[src/rtl/alu1_nibble_sequencer_if.sv]
// Request, response and slice bundle for alu1_nibble_sequencer.
// The sequencer takes the slave view; whoever owns the requesters and the slice takes the master view.
interface alu1_nibble_sequencer_if #(parameter int WIDTH = 16);
   logic [1:0]            req_valid;
   logic [1:0]            req_ready;
   logic [1:0][3:0]       req_ctl;
   logic [1:0][WIDTH-1:0] req_a;
   logic [1:0][WIDTH-1:0] req_b;
   logic [3:0]            slice_a;
   logic [3:0]            slice_b;
   logic [3:0]            slice_ctl;
   logic [3:0]            slice_f;
   logic [3:0]            slice_g;
   logic                  resp_valid;
   logic                  resp_ready;
   logic                  resp_id;
   logic [WIDTH-1:0]      resp_f;
   logic [WIDTH-1:0]      resp_g;

   modport slave (
      input  req_valid, req_ctl, req_a, req_b, resp_ready, slice_f, slice_g,
      output req_ready, slice_a, slice_b, slice_ctl, resp_valid, resp_id, resp_f, resp_g
   );

   modport master (
      output req_valid, req_ctl, req_a, req_b, resp_ready, slice_f, slice_g,
      input  req_ready, slice_a, slice_b, slice_ctl, resp_valid, resp_id, resp_f, resp_g
   );
endinterface

[src/rtl/alu1_nibble_sequencer.sv]
// Time-shares one 4-bit ALU slice between two round-robin requesters, one nibble per cycle, LSB first.
// Define ALU1_SEQ_SLICE_REG_EN to register the slice drive outputs (adds one RUN cycle of latency).
module alu1_nibble_sequencer #(
   parameter int WIDTH = 16
) (
   input  logic                  clk,
   input  logic                  rst_n,
   alu1_nibble_sequencer_if.slave bus,
   output logic                  busy
);
   localparam int NIBBLES = WIDTH / 4;
   localparam int CW      = (NIBBLES > 1) ? $clog2(NIBBLES) : 1;
   localparam logic [CW-1:0] LAST_NIB = CW'(NIBBLES - 1);

   typedef enum logic [1:0] {IDLE, RUN, DONE} state_t;

   state_t           state_q, state_d;
   logic             last_q, last_d;
   logic             id_q, id_d;
   logic [3:0]       ctl_q, ctl_d;
   logic [WIDTH-1:0] a_q, a_d;
   logic [WIDTH-1:0] b_q, b_d;
   logic [CW-1:0]    cnt_q, cnt_d;
   logic [WIDTH-1:0] f_q, f_d;
   logic [WIDTH-1:0] g_q, g_d;
   logic [WIDTH+3:0] fShift, gShift;
   logic [1:0]       reqReady;
   logic             grant;
   logic             capture;
`ifdef ALU1_SEQ_SLICE_REG_EN
   logic [3:0]       sa_q, sa_d;
   logic [3:0]       sb_q, sb_d;
   logic [3:0]       sctl_q, sctl_d;
   logic             drain_q, drain_d;
`endif

   // Round-robin: on a tie, the requester that did not win last time goes next.
   assign grant = (bus.req_valid == 2'b11) ? ~last_q : bus.req_valid[1];

   always_ff @(posedge clk or negedge rst_n) begin
      if (!rst_n) begin
         state_q <= IDLE;
         last_q  <= 1'b1;
         id_q    <= 1'b0;
         ctl_q   <= '0;
         a_q     <= '0;
         b_q     <= '0;
         cnt_q   <= '0;
         f_q     <= '0;
         g_q     <= '0;
`ifdef ALU1_SEQ_SLICE_REG_EN
         sa_q    <= '0;
         sb_q    <= '0;
         sctl_q  <= '0;
         drain_q <= 1'b0;
`endif
      end else begin
         state_q <= state_d;
         last_q  <= last_d;
         id_q    <= id_d;
         ctl_q   <= ctl_d;
         a_q     <= a_d;
         b_q     <= b_d;
         cnt_q   <= cnt_d;
         f_q     <= f_d;
         g_q     <= g_d;
`ifdef ALU1_SEQ_SLICE_REG_EN
         sa_q    <= sa_d;
         sb_q    <= sb_d;
         sctl_q  <= sctl_d;
         drain_q <= drain_d;
`endif
      end
   end

   // Results shift in from the top, so after NIBBLES captures nibble 0 sits in bits [3:0].
   always_comb begin
      state_d  = state_q;
      last_d   = last_q;
      id_d     = id_q;
      ctl_d    = ctl_q;
      a_d      = a_q;
      b_d      = b_q;
      cnt_d    = cnt_q;
      f_d      = f_q;
      g_d      = g_q;
      reqReady = '0;
      capture  = 1'b0;
      fShift   = {bus.slice_f, f_q};
      gShift   = {bus.slice_g, g_q};
`ifdef ALU1_SEQ_SLICE_REG_EN
      sa_d     = sa_q;
      sb_d     = sb_q;
      sctl_d   = sctl_q;
      drain_d  = drain_q;
`endif
      unique case (state_q)
         IDLE: begin
            if (|bus.req_valid) begin
               reqReady[grant] = 1'b1;
               last_d  = grant;
               id_d    = grant;
               ctl_d   = bus.req_ctl[grant];
               a_d     = bus.req_a[grant];
               b_d     = bus.req_b[grant];
               cnt_d   = '0;
               f_d     = '0;
               g_d     = '0;
`ifdef ALU1_SEQ_SLICE_REG_EN
               drain_d = 1'b0;
`endif
               state_d = RUN;
            end
         end
         RUN: begin
`ifdef ALU1_SEQ_SLICE_REG_EN
            // Issue nibble cnt into the output registers; the slice answer for it is captured next cycle.
            capture = drain_q || (cnt_q != '0);
            if (!drain_q) begin
               sa_d   = 4'(a_q >> {cnt_q, 2'b00});
               sb_d   = 4'(b_q >> {cnt_q, 2'b00});
               sctl_d = ctl_q;
               if (cnt_q == LAST_NIB) drain_d = 1'b1;
               else                   cnt_d   = cnt_q + 1'b1;
            end else begin
               state_d = DONE;
            end
`else
            capture = 1'b1;
            if (cnt_q == LAST_NIB) state_d = DONE;
            else                   cnt_d   = cnt_q + 1'b1;
`endif
            if (capture) begin
               f_d = fShift[WIDTH+3:4];
               g_d = gShift[WIDTH+3:4];
            end
         end
         DONE: begin
            if (bus.resp_ready) state_d = IDLE;
         end
         default: state_d = IDLE;
      endcase
   end

`ifdef ALU1_SEQ_SLICE_REG_EN
   assign bus.slice_a   = sa_q;
   assign bus.slice_b   = sb_q;
   assign bus.slice_ctl = sctl_q;
`else
   assign bus.slice_a   = 4'(a_q >> {cnt_q, 2'b00});
   assign bus.slice_b   = 4'(b_q >> {cnt_q, 2'b00});
   assign bus.slice_ctl = ctl_q;
`endif

   // Gate the accept pulse with reset so a requester held valid during reset never sees req_ready.
   assign bus.req_ready  = reqReady & {2{rst_n}};
   assign bus.resp_valid = (state_q == DONE);
   assign bus.resp_id    = id_q;
   assign bus.resp_f     = f_q;
   assign bus.resp_g     = g_q;
   assign busy           = (state_q != IDLE);
endmodule

[src/flat_wrapper.sv]
// flat-port wrapper written by rule: the top's interface ports become plain ports
module alu1_nibble_sequencer_flat 
#(
   parameter int WIDTH = 16
)
  (clk, rst_n, busy, bus_req_valid, bus_req_ctl, bus_req_a, bus_req_b, bus_resp_ready, bus_slice_f, bus_slice_g, bus_req_ready, bus_slice_a, bus_slice_b, bus_slice_ctl, bus_resp_valid, bus_resp_id, bus_resp_f, bus_resp_g);
  alu1_nibble_sequencer_if #(.WIDTH(WIDTH)) bus_i ();
  input  logic clk;
  input  logic rst_n;
  output logic busy;
  input wire logic [$bits(bus_i.req_valid)-1:0] bus_req_valid;
  input wire logic [$bits(bus_i.req_ctl)-1:0] bus_req_ctl;
  input wire logic [$bits(bus_i.req_a)-1:0] bus_req_a;
  input wire logic [$bits(bus_i.req_b)-1:0] bus_req_b;
  input wire logic [$bits(bus_i.resp_ready)-1:0] bus_resp_ready;
  input wire logic [$bits(bus_i.slice_f)-1:0] bus_slice_f;
  input wire logic [$bits(bus_i.slice_g)-1:0] bus_slice_g;
  output wire logic [$bits(bus_i.req_ready)-1:0] bus_req_ready;
  output wire logic [$bits(bus_i.slice_a)-1:0] bus_slice_a;
  output wire logic [$bits(bus_i.slice_b)-1:0] bus_slice_b;
  output wire logic [$bits(bus_i.slice_ctl)-1:0] bus_slice_ctl;
  output wire logic [$bits(bus_i.resp_valid)-1:0] bus_resp_valid;
  output wire logic [$bits(bus_i.resp_id)-1:0] bus_resp_id;
  output wire logic [$bits(bus_i.resp_f)-1:0] bus_resp_f;
  output wire logic [$bits(bus_i.resp_g)-1:0] bus_resp_g;
  assign bus_i.req_valid = bus_req_valid;
  assign bus_i.req_ctl = bus_req_ctl;
  assign bus_i.req_a = bus_req_a;
  assign bus_i.req_b = bus_req_b;
  assign bus_i.resp_ready = bus_resp_ready;
  assign bus_i.slice_f = bus_slice_f;
  assign bus_i.slice_g = bus_slice_g;
  assign bus_req_ready = bus_i.req_ready;
  assign bus_slice_a = bus_i.slice_a;
  assign bus_slice_b = bus_i.slice_b;
  assign bus_slice_ctl = bus_i.slice_ctl;
  assign bus_resp_valid = bus_i.resp_valid;
  assign bus_resp_id = bus_i.resp_id;
  assign bus_resp_f = bus_i.resp_f;
  assign bus_resp_g = bus_i.resp_g;
  alu1_nibble_sequencer #(.WIDTH(WIDTH)) u_core (.clk(clk), .rst_n(rst_n), .bus(bus_i), .busy(busy));
endmodule
[config.mk]
export PLATFORM = asap7
export DESIGN_NAME = alu1_nibble_sequencer_flat
export DESIGN_NICKNAME = d
export VERILOG_FILES = /design/src/rtl/alu1_nibble_sequencer_if.sv /design/src/rtl/alu1_nibble_sequencer.sv /design/src/flat_wrapper.sv
export SDC_FILE = /design/constraint.sdc
export NUM_CORES = 1
export LEC_CHECK = 0
export BUFFER_PORTS_ARGS = -buffer_cell BUFx2_ASAP7_75t_R
export CORE_MARGIN = 1.2
export CORE_UTILIZATION = 43
export CORNER = BC
export CTS_CLUSTER_DIAMETER = 40
export DETAILED_ROUTE_END_ITERATION = 10
export PLACE_DENSITY = 0.69
export SYNTH_ARGS = -nofsm -noshare
export SYNTH_HDL_FRONTEND = slang
export SYNTH_SLANG_ARGS = --single-unit
[constraint.sdc]
# times in ps, capacitances in fF
create_clock -name clk -period 265 [get_ports clk]
set_input_delay 53 -clock clk [delete_from_list [all_inputs] [get_ports clk]]
set_output_delay 53 -clock clk [all_outputs]
set_load 1 [all_outputs]
[asap7_excerpts/config.mk]
# Some lines of asap7/config.mk
# A value set with ?= is a default, which the design's own settings replace.
export DONT_USE_CELLS          = *x1p*_ASAP7* *xp*_ASAP7*
export DONT_USE_CELLS          += SDF* ICG*
export MIN_ROUTING_LAYER       ?= M2
export MIN_CLK_ROUTING_LAYER   ?= M4
export MAX_ROUTING_LAYER       ?= M7
[asap7_excerpts/tech.lef]
# Some lines of asap7/lef/asap7_tech_1x_201209.lef
LAYER M2
  TYPE ROUTING ;
  DIRECTION HORIZONTAL ;
  WIDTH 0.018 ;
  PITCH 0.045 0.036 ;
END M2
LAYER M3
  TYPE ROUTING ;
  DIRECTION VERTICAL ;
  PITCH 0.036 ;
  WIDTH 0.018 ;
END M3
LAYER M4
  TYPE ROUTING ;
  DIRECTION HORIZONTAL ;
  PITCH 0.048 ;
  WIDTH 0.024 ;
END M4
LAYER M5
  TYPE ROUTING ;
  DIRECTION VERTICAL ;
  PITCH 0.048 ;
  WIDTH 0.024 ;
END M5
LAYER M6
  TYPE ROUTING ;
  DIRECTION HORIZONTAL ;
  PITCH 0.064 ;
  WIDTH 0.032 ;
END M6
LAYER M7
  TYPE ROUTING ;
  DIRECTION VERTICAL ;
  PITCH 0.064 ;
  WIDTH 0.032 ;
  TYPE ROUTING ;
  DIRECTION VERTICAL ;
END M7
# Some lines of asap7/lef/asap7sc7p5t_28_R_1x_220121a.lef
SITE asap7sc7p5t
  CLASS CORE ;
  SIZE 0.054 BY 0.270 ;
END asap7sc7p5t
[asap7_excerpts/setRC.tcl]
# Some lines of asap7/setRC.tcl
# kohm/um and fF/um, for estimates until the routed wires are extracted.
set_layer_rc -layer M2 -resistance 4.62311E-02 -capacitance 1.84542E-01
set_layer_rc -layer M3 -resistance 3.63251E-02 -capacitance 1.53955E-01
set_layer_rc -layer M4 -resistance 2.03083E-02 -capacitance 1.89434E-01
set_layer_rc -layer M5 -resistance 1.93005E-02 -capacitance 1.71593E-01
set_layer_rc -layer M6 -resistance 1.18619E-02 -capacitance 1.76146E-01
set_layer_rc -layer M7 -resistance 1.25311E-02 -capacitance 1.47030E-01
set_wire_rc -signal -resistance 3.23151E-02 -capacitance 1.73323E-01
set_wire_rc -clock -resistance 5.13971E-02 -capacitance 1.44549E-01
[asap7_excerpts/cells.lib]
/* Excerpt of the cell library that the flow read, with its values unchanged. Cells: for some kinds
   of gate, the type with the most total area after synthesis (run 1). Some cells of the worst setup
   path after layout (run 1) are included. Delay tables are given for some arcs of that path. Of an
   arc's conditions, only those that set its delay on the path are kept. Further tables are
   examples, with their first few index points only. Units and nominal conditions, the same in each
   file, are given once. Everything else is left out. */
/* asap7/lib/NLDM/asap7sc7p5t_AO_RVT_FF_nldm_211120.lib.gz */
library (asap7sc7p5t_AO_RVT_FF_nldm_211120) {
  delay_model : table_lookup;
  capacitive_load_unit (1,ff);
  leakage_power_unit : "1pW";
  time_unit : "1ps";
  voltage_unit : "1V";
  nom_temperature : 0;
  nom_voltage : 0.77;
  operating_conditions (PVT_0P77V_0C) {
    process : 1;
    temperature : 0;
    voltage : 0.77;
  }
  power_lut_template (power_template_7x7_x1) {
    variable_1 : input_transition_time;
    variable_2 : total_output_net_capacitance;
  }
  cell (AOI22x1_ASAP7_75t_R) {
    area : 0.1458;
    leakage_power () {
      value : 122.703;
    }
    pin (Y) {
      direction : output;
      function : "(!A1 * !B1) + (!A1 * !B2) + (!A2 * !B1) + (!A2 * !B2)";
      max_capacitance : 46.08;
      internal_power () {
        related_pin : "B2";
        when : "(!A1 * !A2 * B1)";
        rise_power (power_template_7x7_x1) {
          index_1 ("5, 10");
          index_2 ("0.72, 1.44, 2.88");
          values ( \
            "0.582733, 0.590136, 0.597546", \
            "0.571042, 0.578656, 0.587168" \
          );
        }
      }
    }
    pin (A1) {
      direction : input;
      capacitance : 1.19891;
      rise_capacitance : 1.19891;
      fall_capacitance : 1.18192;
    }
    pin (A2) {
      direction : input;
      capacitance : 1.33496;
      rise_capacitance : 1.33496;
      fall_capacitance : 1.33453;
    }
    pin (B1) {
      direction : input;
      capacitance : 1.10319;
      rise_capacitance : 1.10246;
      fall_capacitance : 1.10319;
    }
    pin (B2) {
      direction : input;
      capacitance : 1.24856;
      rise_capacitance : 1.23395;
      fall_capacitance : 1.24856;
    }
  }
}
/* asap7/lib/NLDM/asap7sc7p5t_INVBUF_RVT_FF_nldm_220122.lib.gz */
library (asap7sc7p5t_INVBUF_RVT_FF_nldm_211120) {
  lu_table_template (delay_template_7x7_x1) {
    variable_1 : input_net_transition;
    variable_2 : total_output_net_capacitance;
  }
  cell (BUFx2_ASAP7_75t_R) {
    area : 0.0729;
    pin (Y) {
      direction : output;
      function : "A";
      max_capacitance : 92.16;
      timing () {
        related_pin : "A";
        timing_sense : positive_unate;
        timing_type : combinational;
        cell_fall (delay_template_7x7_x1) {
          index_1 ("5, 10, 20, 40, 80, 160, 320");
          index_2 ("1.44, 2.88, 5.76, 11.52, 23.04, 46.08, 92.16");
          values ( \
            "13.3951, 15.6055, 19.421, 26.363, 39.8217, 66.6058, 120.096", \
            "15.033, 17.2451, 21.0313, 27.9712, 41.4448, 68.2199, 121.71", \
            "18.1586, 20.3794, 24.1683, 31.066, 44.5322, 71.325, 124.821", \
            "22.9131, 25.2633, 29.1814, 36.1697, 49.6531, 76.4239, 129.922", \
            "29.5341, 32.0679, 36.0939, 43.2757, 56.7233, 83.4518, 136.725", \
            "38.7051, 41.5085, 45.8997, 53.2235, 66.7106, 93.3994, 146.873", \
            "51.8613, 55.0698, 59.9474, 67.7138, 81.4166, 108.192, 161.789" \
          );
        }
      }
    }
    pin (A) {
      direction : input;
      capacitance : 0.577042;
      rise_capacitance : 0.577042;
      fall_capacitance : 0.576706;
    }
  }
}
/* asap7/lib/NLDM/asap7sc7p5t_OA_RVT_FF_nldm_211120.lib.gz */
library (asap7sc7p5t_OA_RVT_FF_nldm_211120) {
  lu_table_template (delay_template_7x7_x1) {
    variable_1 : input_net_transition;
    variable_2 : total_output_net_capacitance;
  }
  cell (OA211x2_ASAP7_75t_R) {
    area : 0.11664;
    pin (Y) {
      direction : output;
      function : "(A1 * B * C) + (A2 * B * C)";
      max_capacitance : 92.16;
      timing () {
        related_pin : "B";
        timing_sense : positive_unate;
        timing_type : combinational;
        when : "(A1 * A2 * C)";
        cell_fall (delay_template_7x7_x1) {
          index_1 ("5, 10, 20, 40, 80, 160, 320");
          index_2 ("1.44, 2.88, 5.76, 11.52, 23.04, 46.08, 92.16");
          values ( \
            "25.5709, 28.4498, 33.0229, 40.6906, 54.6497, 81.6411, 135.344", \
            "27.1545, 30.0301, 34.6137, 42.2793, 56.2518, 83.2508, 136.919", \
            "30.2822, 33.1619, 37.7473, 45.4664, 59.4371, 86.4662, 140.152", \
            "37.2423, 40.0897, 44.6696, 52.339, 66.1468, 93.1346, 146.809", \
            "48.6831, 51.7503, 56.5542, 64.3494, 78.3568, 105.297, 158.872", \
            "65.2794, 68.6959, 73.9071, 82.1731, 96.3258, 123.216, 176.919", \
            "90.0987, 93.9446, 99.7867, 108.586, 123.282, 150.49, 204.032" \
          );
        }
      }
    }
    pin (A1) {
      direction : input;
      capacitance : 0.541166;
      rise_capacitance : 0.536639;
      fall_capacitance : 0.541166;
    }
    pin (A2) {
      direction : input;
      capacitance : 0.570419;
      rise_capacitance : 0.570067;
      fall_capacitance : 0.570419;
    }
    pin (B) {
      direction : input;
      capacitance : 0.437017;
      rise_capacitance : 0.437017;
      fall_capacitance : 0.430291;
    }
    pin (C) {
      direction : input;
      capacitance : 0.447261;
      rise_capacitance : 0.447261;
      fall_capacitance : 0.439142;
    }
  }
  cell (OAI22x1_ASAP7_75t_R) {
    area : 0.1458;
    leakage_power () {
      value : 120.078;
    }
    pin (Y) {
      direction : output;
      function : "(!A1 * !A2) + (!B1 * !B2)";
      max_capacitance : 46.08;
    }
    pin (A1) {
      direction : input;
      capacitance : 1.19764;
      rise_capacitance : 1.18129;
      fall_capacitance : 1.19764;
    }
    pin (A2) {
      direction : input;
      capacitance : 1.33519;
      rise_capacitance : 1.33519;
      fall_capacitance : 1.33423;
    }
    pin (B1) {
      direction : input;
      capacitance : 1.10439;
      rise_capacitance : 1.10301;
      fall_capacitance : 1.10439;
    }
    pin (B2) {
      direction : input;
      capacitance : 1.24926;
      rise_capacitance : 1.24926;
      fall_capacitance : 1.23281;
    }
  }
}
/* asap7/lib/NLDM/asap7sc7p5t_SIMPLE_RVT_FF_nldm_211120.lib.gz */
library (asap7sc7p5t_SIMPLE_RVT_FF_nldm_250407) {
  lu_table_template (delay_template_7x7) {
    variable_1 : input_net_transition;
    variable_2 : total_output_net_capacitance;
  }
  cell (NAND2x1_ASAP7_75t_R) {
    area : 0.08748;
    pin (Y) {
      direction : output;
      function : "(!A) + (!B)";
      max_capacitance : 46.08;
      timing () {
        related_pin : "B";
        timing_sense : negative_unate;
        timing_type : combinational;
        cell_fall (delay_template_7x7) {
          index_1 ("5, 10, 20, 40, 80, 160, 320");
          index_2 ("0.72, 1.44, 2.88, 5.76, 11.52, 23.04, 46.08");
          values ( \
            "5.07962, 6.60964, 9.56679, 15.401, 26.994, 50.1675, 96.4414", \
            "6.2146, 8.04685, 11.0664, 16.9149, 28.5445, 51.6913, 98.0291", \
            "7.52647, 9.95867, 13.8238, 19.9753, 31.6101, 54.7895, 101.113", \
            "9.01385, 12.2779, 17.3905, 25.3686, 37.7962, 60.9974, 107.375", \
            "10.4924, 14.7092, 21.5665, 32.2384, 48.427, 73.4517, 119.847", \
            "11.2839, 16.9624, 26.0131, 40.2937, 61.8858, 94.5008, 144.766", \
            "10.0819, 17.6799, 29.8127, 48.5209, 77.6413, 121.129, 186.739" \
          );
        }
      }
    }
    pin (A) {
      direction : input;
      capacitance : 1.07898;
      rise_capacitance : 1.07898;
      fall_capacitance : 1.04531;
    }
    pin (B) {
      direction : input;
      capacitance : 1.08055;
      rise_capacitance : 1.07894;
      fall_capacitance : 1.08055;
    }
  }
}
/* asap7/lib/NLDM/asap7sc7p5t_SEQ_RVT_FF_nldm_220123.lib */
library (asap7sc7p5t_SEQ_RVT_FF_nldm_220123) {
  power_lut_template (passive_power_template_7x1) {
    variable_1 : input_transition_time;
  }
  cell (DFFASRHQNx1_ASAP7_75t_R) {
    area : 0.37908;
    leakage_power () {
      value : 190.671;
    }
    pin (QN) {
      direction : output;
      function : "IQN";
      max_capacitance : 46.08;
    }
    pin (CLK) {
      direction : input;
      capacitance : 0.503152;
      rise_capacitance : 0.503152;
      fall_capacitance : 0.502958;
      internal_power () {
        when : "(!D * !RESETN * !SETN * !QN)";
        rise_power (passive_power_template_7x1) {
          index_1 ("5, 10, 20");
          values ( \
            "0.3345, 0.32966, 0.324972" \
          );
        }
      }
    }
    pin (D) {
      direction : input;
      capacitance : 0.623429;
      rise_capacitance : 0.623429;
      fall_capacitance : 0.620511;
    }
    pin (RESETN) {
      direction : input;
      capacitance : 0.802909;
      rise_capacitance : 0.802909;
      fall_capacitance : 0.800303;
    }
    pin (SETN) {
      direction : input;
      capacitance : 1.16446;
      rise_capacitance : 1.16211;
      fall_capacitance : 1.16446;
    }
    ff (IQN,IQNN) {
      clear : "!SETN";
      clocked_on : "CLK";
      next_state : "!D";
      preset : "!RESETN";
    }
  }
}
* Word level (Yosys, flattened, before mapping) *
Index checks and enable logic that the tools add are counted.

storage, ports and cells
  register bits = 74
  bits of input ports = 85
  output and inout port bits = 49
  logic and storage cells = 54

cells by class
  add/sub/neg operators = 1
  $lt $le $gt $ge = 2
  equal/unequal tests = 8
  shift-type cells = 2
  mux-type cells = 21
  bitwise logic cells = 2
  reduce and logical (&&, ||, !) cells = 9

operator list
  kind                   number
  $mux W16               5
  $pmux W16 S2           2
  $shr A16 B4 Y4         2
  $mux W2                7
  $mux W4                2
  $eq A2 B2 Y1 const B   3
  $pmux W2 S3            1
  $reduce_and A3 Y1      2
  $ne A2 B1 Y1 const B   2
  $ne A2 B2 Y1 const B   2
  $pmux W2 S2            1
  $reduce_and A2 Y1      2
  $reduce_bool A2 Y1     2
  $add A2 B1 Y2 const B  1
  $and A2 B2 Y2          1
  $eq A2 B1 Y1 const B   1
  $logic_not A2 Y1       1
  $lt A1 B2 Y1 const B   1
  $mux W1                2
  $reduce_or A2 Y1       1
  $demux W1 S1           1
  $ge A1 B1 Y1 const B   1
  $logic_and A1 B1 Y1    1
  $not A1 Y1             1

* Depth between registers and ports, before layout *
Gate-level depths: netlist (run 1).

  depth in word-level cells = 9
  gate-level depth with buffers = 7

* Worst setup path after synthesis (run 1) *
Ideal clock, no wire load.

  path type = input to output
  from = input port bus_req_valid[0]
  to = output port bus_req_ready[1]
  data arrival time = 150.9 ps
  setup slack = 61.1 ps
  stages = 5
  buffers on the path = 2
  cells stage by stage = INVx1 OA21x2 BUFx3 BUFx2 AND4x1

between the ends
  longest elaborated chain between the ends = 9
  elaborated cells on any way between the ends = 11
  classes of those cells = 2 x order compare; 1 x eq/ne; 5 x mux; 1 x bitwise; 2 x reduce/logical

RTL lines
  what                                                                RTL line                      RTL
  start, declared                                                     flat_wrapper.sv:11            input wire logic [$bits(bus_i.req_valid)-1:0] bus_req_valid;
  $eq A2 B2 Y1                                                        alu1_nibble_sequencer.sv:38   assign grant = (bus.req_valid == 2'b11) ? ~last_q : bus.req_valid[1];
  $mux W1                                                             alu1_nibble_sequencer.sv:38
  $lt A1 B2 Y1 (not written as such) or $ge A1 B1 Y1 (tied branches)  alu1_nibble_sequencer.sv:100  reqReady[grant] = 1'b1;
  $logic_and A1 B1 Y1 (not written as such)                           alu1_nibble_sequencer.sv:100
  $mux W1 (not written as such)                                       alu1_nibble_sequencer.sv:100
  $demux W1 S1                                                        alu1_nibble_sequencer.sv:100
  $mux W2 *                                                           alu1_nibble_sequencer.sv:99   if (|bus.req_valid) begin
  $mux W2 *                                                           alu1_nibble_sequencer.sv:97   unique case (state_q)
  $and A2 B2 Y2 *                                                     alu1_nibble_sequencer.sv:156  assign bus.req_ready = reqReady & {2{rst_n}};
  end, declared                                                       flat_wrapper.sv:18            output wire logic [$bits(bus_i.req_ready)-1:0] bus_req_ready;

Every way passes the cells marked *; elsewhere a longest branch is shown, timed or not.

* Worst setup path after layout (run 1) *
  from = register u_core.cnt_q[0]
  to = output port bus_slice_a[0]

between the ends
  longest elaborated chain between the ends = 1

RTL lines
  what                    RTL line                      RTL
  start, declared         alu1_nibble_sequencer.sv:23   logic [CW-1:0] cnt_q, cnt_d;
  start signal, assigned  alu1_nibble_sequencer.sv:64   cnt_q <= cnt_d;
  $shr A16 B4 Y4          alu1_nibble_sequencer.sv:150  assign bus.slice_a = 4'(a_q >> {cnt_q, 2'b00});
  end, declared           flat_wrapper.sv:19            output wire logic [$bits(bus_i.slice_a)-1:0] bus_slice_a;

Every way passes these cells.

* Use of the excerpt's cells after synthesis (run 1) *
instances and area
  library cell                   number  area (µm²)
  DFFASRHQNx1                    74      28.052
  AOI22x1                        24      3.499
  OAI22x1                        24      3.499
  NAND2x1                        33      2.887
  BUFx2                          16      1.166
  OA211x2                        9       1.050
  types not in the excerpt (18)  186     16.169
  total                          366     56.323

* Cell delays on the worst setup path of the routed design (run 1) *
Loads are pin plus wire capacitance. Wire resistance can move a delay away from a plain table lookup.

launch
  path type = register to output
  launch clock arrival = 45.5 ps

arcs
  library cell  timing arc  edge in and out  wire delay to the input (ps)  slew at the input (ps)  fanout  load (fF)  arc delay (ps)
  DFFASRHQNx1   CLK -> QN   rise -> rise     0.0                           16.8                    6       5.32       57.7
  BUFx6f        A -> Y      rise -> rise     0.5                           42.6                    19      15.52      24.5
  NAND2x1       B -> Y      rise -> fall     3.0                           22.9                    1       0.48       6.9
  OA211x2       B -> Y      fall -> fall     0.0                           8.6                     1       0.83       25.5
  AO21x1        B -> Y      fall -> fall     0.1                           9.8                     1       1.08       17.1
  BUFx2         A -> Y      fall -> fall     0.2                           9.1                     1       1.26       14.4

end of the path
  data arrival time = 195.5 ps
  data required time = 212.0 ps
  setup slack = 16.5 ps

==> results.json, run 1 <==
{
  "routed.top_layer": "M5",
  "first_iter_violations": 56,
  "grt_pass1_vias": 4020,
  "ys_ff_latch": 74,
  "dr.pass1.iters": 4,
  "diodes": 0,
  "end_kind": "output pin",
  "finalClockSkew_ps": 2.47,
  "drt-total-wl_mm": 1.24,
  "grt-ovfl-total": 0,
  "grt_pass1_wl_mm": 1.98,
  "crit_family": "flip-flops",
  "finalWorstSetupSlack_ps": 16.5,
  "power.switching_uw": 964,
  "clockBufferDepth": 2,
  "status": "finished, final reports clean",
  "vdd_drop_max_uv": 8710,
  "crit_chain": "BUFx6f, NAND2x1, OA211x2, AO21x1, BUFx2",
  "synth_flop_cell": "DFFASRHQNx1",
  "io_buffers": 133,
  "finalCriticalPeriod_ps": 248,
  "yosysWarnings": 1,
  "placementRows": 41,
  "cp_slowest_cell": "DFFASRHQNx1",
  "synth_top_area_cell": "DFFASRHQNx1",
  "final_area_um2": 72.6,
  "drc": 0,
  "async_flop_share": 1.00,
  "io_pins": 134,
  "wl_m4_um": 128,
  "syn2layout_area_growth_pct": 28.9,
  "leakagePower_uw": 0.0315,
  "avgRoutedWirePerCell_um": 1.89,
  "die_width_um": 13.8,
  "crit_arrival_ps": 195,
  "switching_share": 0.393,
  "drv_slew": 0,
  "fin_util": 0.575,
  "ys_seq_area_frac": 0.498,
  "synth_cell_type_count": 24,
  "grt_usage": 0.0801,
  "drive_gt1_frac": 0.371,
  "place_ws_ps": 56.6,
  "cts_sinks": 74,
  "rsz0062_at_grt": "no",
  "worst_path_largest_cell_delay_ps": 58,
  "cts_buffers": 9,
  "wl_m2_um": 445,
  "drv_cap": 0,
  "fp.dieH_um": 13.8,
  "p_int_uw": 1490,
  "finalHoldViolations": 0,
  "setup_viol": 0,
  "clk_pin_slew_ps": 17,
  "crit_type": "reg2out",
  "syn_area_per_cell_um2": 0.154,
  "critPathBufInv": 2,
  "p_clk_frac": 0.138,
  "seq_power_share": 0.367,
  "wl_m3_um": 579,
  "combPwrFrac": 0.494,
  "crit_required_ps": 212,
  "cts-root-buf": "BUFx4",
  "yosys-top-cells-area": "DFFASRHQNx1 (50%), AOI22x1 (6.2%), OAI22x1 (6.2%)",
  "clock_latency_ps": 46,
  "finalNetCount": 653,
  "hold_path.class": "in2reg",
  "fin_tns_setup_ps": 0,
  "cts_tree": "done",
  "core_um2": 126,
  "synth_top_area_frac": 0.498,
  "htree_levels": 3,
  "syn_area_um2": 56.3,
  "period_share": 0.938,
  "crit_path_max_fanout": 19,
  "max_freq_ghz": 4.02,
  "num_vias": 4149,
  "grt_max_degree": 75,
  "placed_cell_area_um2": 70.1,
  "syn_inst": 366,
  "slew_headroom": 0.439,
  "gp_congestion": 0.535,
  "worst_pin_slew_ps": 179,
  "dieArea_um2": 192,
  "dp_hpwl_um": 941,
  "viasPerCell": 6.34,
  "crit_path_start_kind": "flop",
  "postRouteAntennaNets": 0,
  "start_util": 0.447,
  "p_per_area_nw_per_um2": 33800
}
-- worst paths after layout --
| check | cells after the start | endpoint | start | slack [ps] |
|---|---|---|---|---|
| min in group asynchronous | 2 | u_core.bus.resp_f[13] | rst_n | 45 |
| worst max-delay path | 5 | bus_slice_a[0] | u_core.cnt_q[0] | 17 |
| worst min register to register | 1 | u_core.bus.resp_f[1] | u_core.bus.resp_f[1] | 39 |
| worst max register to register | 5 | u_core.b_q[1] | u_core.state_q[1] | 51 |
| max in group asynchronous | 2 | u_core.last_q | rst_n | 151 |
| worst min-delay path | 2 | u_core.bus.resp_f[12] | bus_slice_f[0] | 19 |
-- layout make-up --
class | count | area, um2
fillers | 706 | 53.6
flip-flops and latches | 74 | 28.1
multi-input cells | 211 | 23.4
repair buffers | 147 | 11.2
tie cells | 74 | 3.24
well taps | 82 | 2.39
inverters | 51 | 2.25
clock buffers | 15 | 2.08
-- state kept, by name (all words and copies together) (netlist names), 2 cells and up --
name	flops
u_core.bus.resp_g	16
u_core.cnt_q	2
u_core.state_q	2
u_core.a_q	16
u_core.b_q	16
u_core.bus.resp_f	16
u_core.bus.slice_ctl	4
-- layer usage --
layer,GRT usage,vias to the layer above
M1,-,1566
M2,0.170,2246
M3,0.151,264
M4,0.0349,73
M5,0.0407,0
M6,0,0
M7,0,-
-- Yosys cell counts (5+ instances only) --
cell type and count:
OA211x2 9, AOI22x1 24, BUFx2 16, AOI21x1 24, BUFx6f 5, INVx1 51
OR2x2 10, NAND2x1 33, DFFASRHQNx1 74, AO21x1 34, BUFx3 6, OAI22x1 24
OA22x2 12, NOR2x1 10, OAI21x1 9, AND2x2 14
-- power groups by stage --
stage          Clock, uW  Sequential, uW  Combinational (uW)
2_1_floorplan          0             875                 970
3_3_place_gp           0             914                1180
3_5_place_dp           0             918                1190
4_1_cts              342             905                1200
5_1_grt              354             915                1280
6_report             339             900                1210
-- what timing repair did --
| action | CTS | global route |
|---|---|---|
| setup buffers | 0 | 4 |
| hold buffers | 0 | 0 |
| endpoints found under the setup margin | 0 | 8 |
| resized for setup | 0 | 1 |
-- worst reg2reg max path: cells and delay by family, from the launching register on --
| kind | cells | stage delay, ps |
|---|---|---|
| and+or+nand+nor | 1 | 19 |
| AOI/OAI and AO/OA | 3 | 78 |
| DFF | 1 | 65 |
| buffers and inverters | 1 | 37 |
-- placed cells by master, fill, tap and decap left out, types with 10 or more instances in the layout --
cell and count:
BUFx2 133, DFFASRHQNx1 74, TIEHIx1 74, INVx1 50, NAND2x1 33, AO21x1 33, OAI22x1 24, AOI21x1 24
AOI22x1 24, AND2x2 14, OA22x2 12, OR2x2 10, NOR2x1 10
-- metrics by stage --
stage	hold slack (ps)	instances	power, uW
after floorplan	27.2	439	1850
after global placement	38.3	635	2100
after detailed placement	38.4	635	2110
after CTS	17.5	650	2440
after global routing	15.6	654	2550
final	18.6	654	2450
-- cells by family (layout without fill, tap and decap cells) --
| group | Yosys count | count (layout) | share of synthesized area |
|---|---|---|---|
| AO/OA/AOI/OAI | 139 | 139 | 0.301 |
| buffers and inverters | 80 | 213 | 0.0867 |
| flip-flops | 74 | 74 | 0.498 |
| other | 1 | 74 | 0.000777 |
| AND/OR/NAND/NOR | 72 | 72 | 0.114 |
No activity file was read; power rests on OpenSTA's default activity.
==> run 2, diff against run 1 <==
--- a/config.mk
+++ b/config.mk
@@ -5,8 +5,9 @@
 export SDC_FILE = /design/constraint.sdc
 export NUM_CORES = 1
 export LEC_CHECK = 0
+export ABC_AREA = 1
 export BUFFER_PORTS_ARGS = -buffer_cell BUFx2_ASAP7_75t_R
-export CORE_MARGIN = 1.2
+export CORE_MARGIN = 1
 export CORE_UTILIZATION = 43
 export CORNER = BC
 export CTS_CLUSTER_DIAMETER = 40
==> results.json, run 2 <==
{
  "status": "finished, final reports clean",
  "placementRows": 43,
  "worst_pin_slew_ps": 162,
  "wl_m4_um": 113,
  "clk_pin_slew_ps": 20,
  "wl_m2_um": 479,
  "cts_tree": "done",
  "postRouteAntennaNets": 0,
  "synthTopCellsByCount": "DFFASRHQNx1 (74), OAI21x1 (74), INVx1 (61), NOR2x1 (51), OAI22x1 (41)",
  "grt_pass1_vias": 4254,
  "core_um2": 137,
  "seq_power_share": 0.351,
  "grt.busiest_layer": "M2",
  "cts_buffers": 9,
  "drive_gt1_frac": 0.287,
  "use_m4": 0.0285,
  "end_kind": "output pin",
  "vdd_drop_max_uv": 9540,
  "drt-total-wl_mm": 1.31,
  "synth_flop_cell": "DFFASRHQNx1",
  "hold_ws_ps": 7.39,
  "finalHoldViolations": 0,
  "crit_path_max_fanout": 14,
  "leakagePower_uw": 0.0309,
  "cts_resized": 0,
  "ys_seq_area_frac": 0.464,
  "grt_max_degree": 68,
  "drv_cap": 0,
  "syn_area_per_cell_um2": 0.148,
  "setup_viol": 0,
  "num_vias": 4445,
  "reg2reg_depth": 4,
  "yosysWarnings": 1,
  "cts_sinks": 74,
  "finalClockSkew_ps": 2.83,
  "syn_area_um2": 60.5,
  "finalCriticalPeriod_ps": 255,
  "crit_path_start_kind": "flop",
  "cts-root-buf": "BUFx4",
  "io_pins": 134,
  "yosys-top-cells-area": "DFFASRHQNx1 (46%), OAI21x1 (14%), OAI22x1 (9.9%)",
  "synth_cell_type_count": 23,
  "drc": 0,
  "final_area_um2": 75.5,
  "fp.dieH_um": 13.9,
  "clockBufferDepth": 2,
  "final_cell_mix": "BUFx2 (133), OAI21x1 (74), DFFASRHQNx1 (74), TIEHIx1 (74), INVx1 (61)",
  "viasPerCell": 6.36,
  "final_common_cell": "BUFx2",
  "crit_required_ps": 212,
  "async_flop_share": 1.00,
  "syn2layout_area_growth_pct": 24.7,
  "crit_arrival_ps": 202,
  "first_iter_violations": 60,
  "avgRoutedWirePerCell_um": 1.87,
  "die_width_um": 13.9,
  "crit_type": "reg2out",
  "period_share": 0.962,
  "htree_levels": 3,
  "syn_inst": 408,
  "finalNetCount": 693,
  "m3_usage": 0.156,
  "r2r_end": "u_core.bus.resp_g[0]",
  "wl_m3_um": 622,
  "combPwrFrac": 0.521,
  "m2_usage": 0.188,
  "ctsHoldBuffers": 0,
  "rrSetupSlack_ps": 55,
  "power.switching_uw": 1080,
  "io_buffers": 133,
  "fin_tns_setup_ps": 0,
  "fillerInstances": 750,
  "dp_hpwl_mm": 1.01,
  "switching_share": 0.437,
  "grt-ovfl-total": 0,
  "synth_top_area_frac": 0.464,
  "p_int_uw": 1390,
  "fin_util": 0.550,
  "grt_usage": 0.0837,
  "grt_pass1_wl_mm": 2.07,
  "drv_slew": 0,
  "p_per_area_nw_per_um2": 32600,
  "diodes": 0,
  "synth_top_area_cell": "DFFASRHQNx1",
  "placed_cell_area_um2": 73.6,
  "dieArea_um2": 192,
  "gp_congestion": 0.559,
  "clock_latency_ps": 46,
  "postCtsSetupBuffers": 0,
  "max_freq_ghz": 3.92,
  "slew_headroom": 0.493,
  "start_util": 0.441,
  "hold_path.class": "in2async",
  "ys_ff_latch": 74,
  "dr.pass1.iters": 4,
  "worstReg2RegStart": "u_core.state_q[0]",
  "p_clk_frac": 0.128,
  "rsz0062_at_grt": "no"
}
[run 2: changes by cell type in the layout (fill, tap and decap cells not counted), sizes merged, moves of 9 or more]
cell	change
OA22	-12
OAI22	+17
AOI21	-21
OA211	-9
OR2	-10
INV	+16
NOR2	+42
OAI21	+65
AOI22	-24
NAND2	-15
[run 2: worst max path at each step]
stage	from	endpoint	slack, ps	cells past startpoint
final	u_core.cnt_q[0]	bus_slice_b[0]	10	5
after CTS	u_core.cnt_q[0]	bus_slice_a[0]	11	5
after floorplan	bus_req_valid[1]	bus_req_ready[1]	74	5
after global placement	u_core.state_q[0]	u_core.bus.resp_g[2]	62	4
after global routing	u_core.cnt_q[0]	bus_slice_a[0]	2	5
after detailed placement	u_core.state_q[0]	u_core.bus.resp_f[14]	58	4
[run 2: final cells by class]
class / count / area, um2 / area share
clock inverter: 4 / 0.365 / 0.00483
multi-input combinational: 242 / 26.3 / 0.348
tie: 74 / 3.24 / 0.0429
clock buffer: 12 / 1.56 / 0.0207
timing repair buffer: 144 / 10.7 / 0.142
tap: 86 / 2.51 / 0.0332
sequential: 74 / 28.1 / 0.372
inverter: 63 / 2.78 / 0.0369
[run 2: power groups by stage]
stage               Clock [uW]  Sequential, uW  Combinational (uW)
detailed placement           0             877                1290
global route               332             878                1350
floorplan                    0             839                1090
finish                     316             864                1280
CTS                        319             865                1290
global placement             0             874                1270
[run 2: kinds of logic (layout without fill, tap and decap cells)]
logic type | Yosys count | after routing | share of synthesized area
buf+inv | 91 | 223 | 0.102
simple gates | 83 | 83 | 0.126
compound gates | 159 | 159 | 0.308
flops | 74 | 74 | 0.464
other cells | 1 | 74 | 0.000723
[run 2: routing by layer]
layer / share of wire / vias to the layer above
M5: 0.071 / 0
M3: 0.48 / 268
M1: - / 1665
M2: 0.37 / 2423
M4: 0.086 / 89
M6: 0 / 0
M7: 0 / -
[run 2: critical path, cell delays in order (launching register included)]
cell and delay [ps]:
DFFASRHQNx1 45, BUFx3 25, INVx1 30, AO21x1 26, OAI22x1 10, BUFx2 16
[run 2: through the flow]
step	power [uW]	worst slack (ps)	cells
after floorplan	1930	74.0	481
after global placement	2150	62.1	683
after detailed placement	2160	57.5	683
after CTS	2470	10.8	699
after global routing	2560	2.07	699
final	2460	9.94	699
==> run 3, diff against run 2 <==
--- a/config.mk
+++ b/config.mk
@@ -7,12 +7,14 @@
 export LEC_CHECK = 0
 export ABC_AREA = 1
 export BUFFER_PORTS_ARGS = -buffer_cell BUFx2_ASAP7_75t_R
+export CELL_PAD_IN_SITES_DETAIL_PLACEMENT = 1
+export CELL_PAD_IN_SITES_GLOBAL_PLACEMENT = 1
 export CORE_MARGIN = 1
 export CORE_UTILIZATION = 43
 export CORNER = BC
 export CTS_CLUSTER_DIAMETER = 40
 export DETAILED_ROUTE_END_ITERATION = 10
-export PLACE_DENSITY = 0.69
+export PLACE_DENSITY_LB_ADDON = 0.1
 export SYNTH_ARGS = -nofsm -noshare
 export SYNTH_HDL_FRONTEND = slang
 export SYNTH_SLANG_ARGS = --single-unit
==> results.json, run 3 (synthesized netlist as in run 2, its figures left out) <==
{
  "drc": 0,
  "r2r_end": "u_core.b_q[14]",
  "dieArea_um2": 192,
  "clock_latency_ps": 48,
  "worstReg2RegStart": "u_core.state_q[0]",
  "cts-root-buf": "BUFx4",
  "clockBufferDepth": 2,
  "crit_type": "reg2out",
  "core_um2": 137,
  "clk_pin_slew_ps": 19,
  "crit_path_max_fanout": 26,
  "finalWorstSetupSlack_ps": 22.3,
  "avgRoutedWirePerCell_um": 1.96,
  "grt_usage": 0.0914,
  "drt-total-wl_mm": 1.38,
  "setup_viol": 0,
  "fin_tns_setup_ps": 0,
  "leakagePower_uw": 0.0310,
  "gp_congestion": 0.554,
  "grt_pass1_vias": 4517,
  "rsz0062_at_grt": "no",
  "diodes": 0,
  "final_area_um2": 75.6,
  "max_freq_ghz": 4.12,
  "crit_required_ps": 212,
  "end_kind": "output pin",
  "start_util": 0.441,
  "fp.dieH_um": 13.9,
  "htree_levels": 3,
  "hold_ws_ps": 4.64,
  "finalCriticalPeriod_ps": 243,
  "cts_resized": 0,
  "ctsHoldBuffers": 0,
  "p_per_area_nw_per_um2": 32700,
  "io_buffers": 133,
  "dr.pass1.iters": 4,
  "placementRows": 43,
  "wl_m4_um": 130,
  "first_iter_violations": 122,
  "p_total_uw": 2470,
  "cts_sinks": 74,
  "vdd_drop_max_uv": 8340,
  "grt-ovfl-total": 0,
  "drive_gt1_frac": 0.290,
  "crit_arrival_ps": 190,
  "cts_tree": "done",
  "crit_path_start_kind": "flop",
  "final_cell_mix": "BUFx2 (135), OAI21x1 (74), DFFASRHQNx1 (74), TIEHIx1 (74), INVx1 (60)",
  "finalClockSkew_ps": 3.33,
  "grt_pass1_wl_mm": 2.25,
  "slew_headroom": 0.546,
  "dp_hpwl_mm": 1.04,
  "viasPerCell": 6.33,
  "io_pins": 134,
  "syn2layout_area_growth_pct": 24.9,
  "drv_slew": 0,
  "reg2reg_depth": 5,
  "rrSetupSlack_ps": 59,
  "final_common_cell": "BUFx2",
  "hold_path.class": "in2async",
  "drv_cap": 0,
  "cts_buffers": 9,
  "postRouteAntennaNets": 0,
  "postCtsSetupBuffers": 0,
  "status": "finished, final reports clean",
  "placed_cell_area_um2": 73.7,
  "die_width_um": 13.9,
  "period_share": 0.916,
  "wl_m2_um": 540,
  "worst_pin_slew_ps": 145,
  "grt_max_degree": 66,
  "finalHoldViolations": 0,
  "place_ws_ps": 61.0,
  "finalNetCount": 694,
  "wl_m3_um": 624,
  "num_vias": 4434
}
-- run 3: cell count changes in the layout (fill, tap and decap cells not counted) --
cell / previous run / this run
INVx4: 3 / 0
INVx1: 61 / 60
INVx5: 1 / 2
BUFx2: 133 / 135
INVx2: 2 / 3
BUFx3: 10 / 11
-- run 3: final cells by class --
| class | instances | area, um2 |
|---|---|---|
| clock buffers | 14 | 1.71 |
| multi-input cells | 242 | 26.3 |
| fillers | 1020 | 61.7 |
| inverters | 63 | 2.80 |
| repair buffers | 145 | 10.8 |
| clock inverters | 2 | 0.204 |
| well taps | 86 | 2.51 |
| flip-flops and latches | 74 | 28.1 |
| tie cells | 74 | 3.24 |
-- run 3: worst max path at each step --
stage                                  from          endpoint  slack (ps)  cells after the start
after floorplan            bus_req_valid[1]  bus_req_ready[1]          74                      5
after global placement     bus_req_valid[1]     u_core.b_q[9]          64                      7
final                     u_core.state_q[0]  bus_req_ready[1]          22                      3
after detailed placement   bus_req_valid[1]    u_core.b_q[11]          61                      7
after CTS                   u_core.cnt_q[0]    bus_slice_a[0]           8                      5
after global routing        u_core.cnt_q[0]    bus_slice_a[0]          12                      5
-- run 3: per-stage QoR --
| stage | util | instances |
|---|---|---|
| finish | 0.550 | 700 |
| global route | 0.550 | 700 |
| CTS | 0.550 | 700 |
| detailed placement | 0.536 | 684 |
| global placement | 0.536 | 684 |
| floorplan | - | 481 |
-- run 3: power by group --
part / total (uW) / switching (uW) / internal, uW
logic: 1290 / 745 / 544
clock network: 318 / 154 / 164
registers: 862 / 172 / 690
total: 2470 / 1070 / 1400
-- run 3: worst max-delay path, stage by stage (launching register included) --
cell,delay (ps)
DFFASRHQNx1,67
AND2x4,37
AND3x1,21
BUFx2,15
-- run 3: routing by layer --
metal  GRT usage  share of wire  vias to the layer above
M7             0              0                        -
M6             0              0                        0
M3         0.167           0.45                      263
M2         0.210           0.39                     2421
M1             -              -                     1667
M4        0.0367          0.095                       83
M5        0.0409          0.058                        0
